### src/rtl/signed_mult_seq_if.sv
// Operand/result handshake bundle for signed_mult_seq.
// The master side presents the operands and consumes the product. The slave side is the multiplier.
interface signed_mult_seq_if #(
  parameter int WIDTH = 16
);
  logic                 in_valid;
  logic                 in_ready;
  logic [WIDTH-1:0]     a;
  logic [WIDTH-1:0]     b;
  logic                 out_valid;
  logic                 out_ready;
  logic [2*WIDTH-1:0]   product;
  logic                 busy;
  logic                 ovf;

  modport master (
    output in_valid, a, b, out_ready,
    input  in_ready, out_valid, product, busy, ovf
  );

  modport slave (
    input  in_valid, a, b, out_ready,
    output in_ready, out_valid, product, busy, ovf
  );
endinterface

### src/rtl/signed_mult_seq.sv
// Multi-cycle signed WIDTH x WIDTH multiplier: sign-magnitude conversion, shift-add, then sign fixup.
// Define SIGNED_MULT_OVF_EN to register a signed-WIDTH overflow flag alongside the product.
module signed_mult_seq #(
  parameter int WIDTH = 16
) (
  input logic            clk,
  input logic            rst,
  signed_mult_seq_if.slave bus
);

  localparam int CW = (WIDTH > 1) ? $clog2(WIDTH) : 1;

  typedef enum logic [2:0] {IDLE, ABS, MUL, FIX, DONE} state_t;

  state_t               state;
  logic [WIDTH-1:0]     op_a;
  logic [WIDTH-1:0]     op_b;
  logic                 neg;
  logic [2*WIDTH-1:0]   acc;
  logic [CW-1:0]        count;

  logic [WIDTH:0]       sum;
  logic [WIDTH-1:0]     abs_a;
  logic [WIDTH-1:0]     abs_b;
  logic [2*WIDTH-1:0]   fixed;

  // op_a/op_b hold the raw operands in ABS and the magnitudes from MUL on.
  // The magnitude is unsigned WIDTH bits, so MIN_INT maps to 2**(WIDTH-1).
  always_comb begin
    abs_a = op_a[WIDTH-1] ? ('0 - op_a) : op_a;
    abs_b = op_b[WIDTH-1] ? ('0 - op_b) : op_b;
    sum   = {1'b0, acc[2*WIDTH-1:WIDTH]} + (op_b[0] ? {1'b0, op_a} : '0);
    fixed = neg ? ('0 - acc) : acc;
  end

`ifdef SIGNED_MULT_OVF_EN
  logic [WIDTH:0] top_bits;
  assign top_bits = fixed[2*WIDTH-1:WIDTH-1];
`else
  assign bus.ovf = 1'b0;
`endif

  always_ff @(posedge clk) begin
    if (rst) begin
      state         <= IDLE;
      bus.in_ready  <= 1'b1;
      bus.out_valid <= 1'b0;
      bus.busy      <= 1'b0;
      bus.product   <= '0;
      op_a          <= '0;
      op_b          <= '0;
      neg           <= 1'b0;
      acc           <= '0;
      count         <= '0;
`ifdef SIGNED_MULT_OVF_EN
      bus.ovf       <= 1'b0;
`endif
    end else begin
      case (state)
        IDLE: begin
          if (bus.in_valid) begin
            op_a         <= bus.a;
            op_b         <= bus.b;
            neg          <= bus.a[WIDTH-1] ^ bus.b[WIDTH-1];
            bus.in_ready <= 1'b0;
            bus.busy     <= 1'b1;
            state        <= ABS;
          end
        end
        ABS: begin
          op_a  <= abs_a;
          op_b  <= abs_b;
          acc   <= '0;
          count <= CW'(WIDTH - 1);
          state <= MUL;
        end
        MUL: begin
          // The carry lands in the top bit while the low half collects the shifted-out product bits.
          acc  <= {sum, acc[WIDTH-1:1]};
          op_b <= op_b >> 1;
          if (count == '0) begin
            state <= FIX;
          end else begin
            count <= count - CW'(1);
          end
        end
        FIX: begin
          bus.product   <= fixed;
`ifdef SIGNED_MULT_OVF_EN
          bus.ovf       <= ~((&top_bits) | (~|top_bits));
`endif
          bus.out_valid <= 1'b1;
          state         <= DONE;
        end
        DONE: begin
          if (bus.out_ready) begin
            bus.out_valid <= 1'b0;
            bus.in_ready  <= 1'b1;
            bus.busy      <= 1'b0;
            state         <= IDLE;
          end
        end
        default: state <= IDLE;
      endcase
    end
  end

endmodule
### src/flat_wrapper.sv
// flat-port wrapper written by rule: the top's interface ports become plain ports
module signed_mult_seq_flat 
#(
  parameter int WIDTH = 16
)
  (clk, rst, bus_in_valid, bus_a, bus_b, bus_out_ready, bus_in_ready, bus_out_valid, bus_product, bus_busy, bus_ovf);
  signed_mult_seq_if #(.WIDTH(WIDTH)) bus_i ();
  input logic clk;
  input logic rst;
  input wire logic [$bits(bus_i.in_valid)-1:0] bus_in_valid;
  input wire logic [$bits(bus_i.a)-1:0] bus_a;
  input wire logic [$bits(bus_i.b)-1:0] bus_b;
  input wire logic [$bits(bus_i.out_ready)-1:0] bus_out_ready;
  output wire logic [$bits(bus_i.in_ready)-1:0] bus_in_ready;
  output wire logic [$bits(bus_i.out_valid)-1:0] bus_out_valid;
  output wire logic [$bits(bus_i.product)-1:0] bus_product;
  output wire logic [$bits(bus_i.busy)-1:0] bus_busy;
  output wire logic [$bits(bus_i.ovf)-1:0] bus_ovf;
  assign bus_i.in_valid = bus_in_valid;
  assign bus_i.a = bus_a;
  assign bus_i.b = bus_b;
  assign bus_i.out_ready = bus_out_ready;
  assign bus_in_ready = bus_i.in_ready;
  assign bus_out_valid = bus_i.out_valid;
  assign bus_product = bus_i.product;
  assign bus_busy = bus_i.busy;
  assign bus_ovf = bus_i.ovf;
  signed_mult_seq #(.WIDTH(WIDTH)) u_core (.clk(clk), .rst(rst), .bus(bus_i));
endmodule
### config.mk
export PLATFORM = asap7
export DESIGN_NAME = signed_mult_seq_flat
export DESIGN_NICKNAME = d
export VERILOG_FILES = /design/src/rtl/signed_mult_seq_if.sv /design/src/rtl/signed_mult_seq.sv /design/src/flat_wrapper.sv
export SDC_FILE = /design/constraint.sdc
export NUM_CORES = 1
export LEC_CHECK = 0
export ABC_AREA = 1
export BUFFER_PORTS_ARGS = -buffer_cell BUFx2_ASAP7_75t_R
export CAP_MARGIN = 25
export CORE_ASPECT_RATIO = 0.6
export CORE_MARGIN = 3
export CORE_UTILIZATION = 50
export CORNER = BC
export CTS_BUF_LIST = BUFx4_ASAP7_75t_R
export DETAILED_ROUTE_END_ITERATION = 10
export PLACE_DENSITY = 0.73
export SETUP_SLACK_MARGIN = 10.0
export SYNTH_ARGS = -nofsm -noshare
export SYNTH_HDL_FRONTEND = slang
export SYNTH_SLANG_ARGS = --single-unit
### constraint.sdc
# times in ps, capacitances in fF
create_clock -name clk -period 225 [get_ports clk]
set_input_delay 33.75 -clock clk [delete_from_list [all_inputs] [get_ports clk]]
set_output_delay 33.75 -clock clk [all_outputs]
set_load 5 [all_outputs]
==> results of run 1 <==
-- sequential cells by signal, indices dropped and copies added, names as in the netlist --
signal                count
u_core.bus.product       32
u_core.acc               32
u_core.op_a              16
u_core.state              3
u_core.op_b              16
u_core.bus.in_ready       1
u_core.neg                1
u_core.count              4
u_core.bus.busy           1
u_core.bus.out_valid      1
-- worst max-delay path: cells and delay by family (launching register included) --
kind	cells	cell delay, ps
AND/OR/NAND/NOR	3	40
flip-flops	1	46
buffers and inverters	4	60
AO/OA/AOI/OAI	5	72
-- power by group through the flow --
| stage | clock, mW | combinational, mW | sequential, mW |
|---|---|---|---|
| 2_1_floorplan | 0 | 0.962 | 1.00 |
| 3_3_place_gp | 0 | 1.13 | 1.01 |
| 3_5_place_dp | 0 | 1.13 | 1.01 |
| 4_1_cts | 0.409 | 1.16 | 0.986 |
| 5_1_grt | 0.427 | 1.23 | 0.995 |
| 6_report | 0.405 | 1.17 | 0.988 |
-- area by class of cell --
cell class,count,area [um^2]
Clock inverter,7,0.904
Fill cell,1262,90.0
Clock buffer,9,0.919
Sequential cell,107,31.2
Inverter,147,6.59
Tap cell,84,2.45
Multi-Input combinational cell,672,73.7
Tie cell,1,0.0437
Timing Repair Buffer,185,15.8
-- kinds of logic after synthesis --
family / share of synthesized area, %
buffers and inverters: 9.44
other: 0.0381
adder cells (fa/ha/maj): 0.178
AND/OR/NAND/NOR: 25.0
flip-flops: 27.1
XOR/XNOR: 6.85
AO/OA/AOI/OAI: 31.4
-- metal layers --
metal	vias to the layer above	global-route usage, %	part of all wire, %
M1	3492	-	-
M2	4611	18.1	44
M3	498	9.76	38
M4	46	3.39	15
M5	2	1.45	2.2
M6	0	0	0
M7	-	0	0
-- what timing repair did --
| action | CTS | global route |
|---|---|---|
| endpoints found under the setup margin | 22 | 23 |
| hold endpoints to repair | 12 | 0 |
| resized for setup | 10 | 8 |
| pin swaps | 4 | 27 |
| gates cloned | 0 | 1 |
| setup buffers | 7 | 15 |
| hold buffers | 12 | 0 |
-- synthesized netlist by cell type (all sizes together) --
| cell type | number |
|---|---|
| FA | 1 |
| OA21 | 62 |
| AND4 | 6 |
| TIELO | 1 |
| NOR2 | 91 |
| NAND2 | 96 |
| AO221 | 3 |
| AND3 | 28 |
| OR2 | 8 |
| AOI211 | 2 |
| INV | 147 |
| AOI22 | 1 |
| AOI221 | 9 |
| NOR3 | 6 |
| AO21 | 81 |
| OR4 | 1 |
| OAI22 | 1 |
| OA211 | 8 |
| DFFHQN | 107 |
| XNOR2 | 2 |
| AO32 | 22 |
| OR3 | 1 |
| XOR2 | 47 |
| AO22 | 1 |
| AOI21 | 95 |
| BUF | 51 |
| NAND3 | 10 |
| AND2 | 46 |
| OR5 | 1 |
| OAI21 | 43 |
-- final timing paths --
kind	from	end	slack, ps
setup / recovery	u_core.op_b[0]$_SDFFE_PP0P_	u_core.acc[25]$_SDFFE_PP0P_	-10
hold / removal	rst	u_core.acc[24]$_SDFFE_PP0P_	4
setup reg to reg	u_core.op_b[0]$_SDFFE_PP0P_	u_core.acc[25]$_SDFFE_PP0P_	-10
hold reg to reg	u_core.bus.busy$_SDFFE_PP0P_	u_core.bus.busy$_SDFFE_PP0P_	38
==> results.cfg, run 1 <==
[run_status]
status = complete, but fails checks
violations = negative setup slack

[cts]
numCtsBuffers = 9
root_buffer = BUFx4
htree_levels = 3
cts_sinks = 107
clk_latency_ps = 53
cts_tree = done
clock_path_buffers = 2
clkSlewWorstSetupHoldPaths_ps = 25

[layout]
layout-drive-gt1-share_pct = 37.1
n_antenna_cell = 0
final_area_um2 = 132
fin_cells = 1212
final_common_cell = INVx1
layout.nets = 1160
layout_common_cells = INVx1 (140), DFFHQNx1 (105), AOI21x1 (95)
final_util_pct = 59.4
syn2layout_area_growth_pct = 14.5

[detailed_routing]
drt_iter0_markers = 171
ant_nets = 0
m4_length_um = 379
first_pass_iters = 4
m2_length_um = 1140
wl_um = 2560
drc_errors = 0
routed_via_density = 7.14
wl_m3_um = 982
drt-wirelength-per-cell_um = 2.11
vias = 8649

[setup_path]
r2r_cells = 12
path_class = reg2reg
cp-end-kind = register
slowest_stage = DFFHQNx1
path_cells = BUFx10, BUFx12f, OAI21x1, INVx2, AOI21x1, NOR2x1, INVx1, OAI21x1, OAI21x1, OR2x2, NAND2x1, AOI21x1
cpPeakStageDelay_ps = 46
start_kind = register
cp.required_ps = 267
cp_max_fo = 8
worst_path_most_repeated_cell = OAI21x1
cp.arrival_ps = 277

[timing]
setup_viol_count_final = 11
tightest_slew_ps = 78.8
setup_slack_ps = -9.97
max_freq_mhz = 4260
relSlewSlack_pct = 75.4
timing.hold.ws_ps = 4.26
fin_crit_ps = 235
skew_ps = 4.73
slew_violations = 0
period_share_pct = 104
tns_ps = -38.1
finalHoldViolCount = 0
grt_setup_unrepaired = yes

[die]
dieArea_um2 = 454
num_io_pins = 72
die_h_um = 17.7
fp-row-count = 42
start_util_pct = 51.9
coreArea_um2 = 222
die_w_um = 25.6

[power]
p_switching_mw = 1.07
power.internal_mw = 1.50
power_mw = 2.56
clkPwrFrac_pct = 15.8
p_seq_share_pct = 38.5
p_sw_share_pct = 41.7
power_density_nw_per_um2 = 19500
pwr-share-comb_pct = 45.7
leakage_nw = 92.5
ir_worst_vdd_mv = 5.59

[place]
place.detailed.hpwl_um = 2040
dp.cells = 1161
place_ws_ps = -3.21
numPortBuffers = 70
placed_cell_area_um2 = 126
place_congestion = 0.591

[synthesis]
syn_inst = 978
synth_area_um2 = 115
synthTopCellsByArea = DFFHQNx1 (27%), AOI21x1 (9.6%), NAND2x1 (6.7%), XOR2x2 (6.4%), AO21x1 (6.2%)
syn_nets = 1015
yosys_warnings = 1
yosys.area.top_type = DFFHQNx1
avgSynthCellArea_um2 = 0.118
yosysUniqueCellTypes = 42
yosysSeqAreaShare_pct = 27.1
synth_top_area_share_pct = 27.1
yosys_register_bits = 107

[grt]
grt_max_degree = 35
grt_use_total_pct = 6.62
grt_pass1_vias = 7377
grt_overflow = 0
grt_pass1_wl_um = 3910

[min_path]
hold_depth = 2
min_path_type = in2reg

[flow_run]
cap_violations = 0
Note: power is estimated with default switching activity, not from simulation.
==> run 2, diff against run 1 <==
Settings changed: CELL_PAD_IN_SITES_DETAIL_PLACEMENT set to 1, CELL_PAD_IN_SITES_GLOBAL_PLACEMENT set to 2, CORE_UTILIZATION 50 to 36, PLACE_DENSITY 0.73 to not set, PLACE_DENSITY_LB_ADDON set to 0.1.
==> results.cfg, run 2 (same netlist as run 1, synthesis figures left out) <==
[layout]
fill_cells = 2107
layout-drive-gt1-share_pct = 37.6
final_area_um2 = 133
layout.nets = 1166
fin_cells = 1234
layout_common_cells = INVx1 (140), DFFHQNx1 (103), AOI21x1 (95)
n_antenna_cell = 0
top_regs = u_core.acc x32, u_core.bus.product x32
syn2layout_area_growth_pct = 15.5
final_common_cell = INVx1

[flow_run]
cap_violations = 0

[power]
power_density_nw_per_um2 = 19400
leakage_nw = 92.7
ir_worst_vdd_mv = 7.54

[place]
dp.cells = 1181
place_congestion = 0.560
numPortBuffers = 70
place_ws_ps = -7.02
placed_cell_area_um2 = 127
place.detailed.hpwl_um = 2360

[detailed_routing]
drc_errors = 0
first_pass_iters = 4
drt_iter0_markers = 153
routed_via_density = 6.94
ant_nets = 0
vias = 8566
drt-wirelength-per-cell_um = 2.35
wl_um = 2900

[grt]
grt_use_total_pct = 6.13
grt_pass1_vias = 7756
grt_overflow = 0
grt_max_degree = 40
grt_pass1_wl_um = 4380

[timing]
max_freq_mhz = 4390
slew_violations = 0
tightest_slew_ps = 85.7
timing.hold.ws_ps = 4.31
period_share_pct = 101
skew_ps = 4.53
relSlewSlack_pct = 73.2
grt_setup_unrepaired = yes
setup_viol_count_final = 1
finalHoldViolCount = 0
setup_slack_ps = -2.55
fin_crit_ps = 228

[die]
coreArea_um2 = 311
die_h_um = 19.8
start_util_pct = 37.0
die_w_um = 29.1
dieArea_um2 = 577
num_io_pins = 72
fp-row-count = 50

[cts]
cts_sinks = 107
clkSlewWorstSetupHoldPaths_ps = 26
cts_tree = done
clk_latency_ps = 54
root_buffer = BUFx4
numCtsBuffers = 9
clock_path_buffers = 2
htree_levels = 3

[run_status]
violations = negative setup slack
status = complete, but fails checks

[setup_path]
r2r_cells = 10
r2r_slack_ps = -3
cp-end-kind = register
path_class = reg2reg
r2r-end = u_core.acc[26]$_SDFFE_PP0P_
cp_max_fo = 6
cp.required_ps = 270
crit_path_start = u_core.op_b[0]$_SDFFE_PP0P_
cp.arrival_ps = 273
crit_end = u_core.acc[26]$_SDFFE_PP0P_
worstReg2RegStart = u_core.op_b[0]$_SDFFE_PP0P_
start_kind = register

[min_path]
min_path_type = in2reg
## run 2: cell count changes in the layout (fill, tap and decap cells not counted), sizes merged
cell	delta
INV	-1
CKINVDC	+1
BUF	+6
## run 2: routing by layer
metal | routed length, um | track usage (%) | up-vias
M1 | - | - | 3503
M7 | 0 | 0 | -
M3 | 1090 | 9.45 | 305
M4 | 223 | 2.29 | 58
M2 | 1520 | 17.2 | 4700
M6 | 0 | 0 | 0
M5 | 64 | 1.06 | 0
## run 2: worst min path at each step
stage	from	endpoint	slack, ps	cells past startpoint
after global routing	bus_a[9]	u_core.op_a[9]$_SDFFE_PP0P_	0.02	3
after CTS	bus_a[12]	u_core.op_a[12]$_SDFFE_PP0P_	0.4	4
final	bus_b[9]	u_core.op_b[9]$_SDFFE_PP0P_	4	4
after global placement	u_core.bus.busy$_SDFFE_PP0P_	u_core.bus.busy$_SDFFE_PP0P_	35	1
after floorplan	u_core.bus.busy$_SDFFE_PP0P_	u_core.bus.busy$_SDFFE_PP0P_	34	1
after detailed placement	u_core.bus.busy$_SDFFE_PP0P_	u_core.bus.busy$_SDFFE_PP0P_	35	1
## run 2: repair_timing
action                                  4_1_cts  5_1_grt
endpoints found under the setup margin       17       33
gates resized for setup                       8       10
gates cloned                                  1        0
hold buffers                                 12        4
pin swaps                                     5       22
hold endpoints to repair                     12        4
setup buffers                                 7       13
## run 2: final cells by class
cell class                      instances  area, um^2  share of cell area [%]
Clock buffer                            9       0.919                   0.692
Sequential cell                       107        31.3                    23.6
Inverter                              147        6.58                    4.95
Tap cell                              100        2.92                    2.20
Tie cell                                1      0.0437                  0.0330
Clock inverter                          7        1.12                   0.846
Multi-Input combinational cell        672        73.6                    55.5
Timing Repair Buffer                  191        16.2                    12.2
## run 2: metrics by stage
stage	TNS [ps]	utilization [%]	power, mW
floorplan	-69.9	-	1.97
global placement	-5.62	40.8	2.16
detailed placement	-23.5	40.8	2.17
CTS	-3.19	42.1	2.59
global route	-61.7	42.7	2.68
finish	-2.55	42.7	2.58
## run 2: power by group
group | switching [mW] | internal (mW) | leakage (nW) | total (mW)
sequential | 0.105 | 0.889 | 17.6 | 0.993
clock | 0.285 | 0.124 | 1.28 | 0.410
combinational | 0.691 | 0.486 | 73.8 | 1.18
## run 2: worst max-delay path, cell delays in order (launching register included)
cell,delay (ps)
DFFHQNx2,54
BUFx6f,22
NOR2x2,12
XOR2x2,35
NOR2x2,13
AOI21x1,14
OAI21x1,20
AOI21x1,15
OR2x2,17
NAND2x1,7
AOI21x1,9
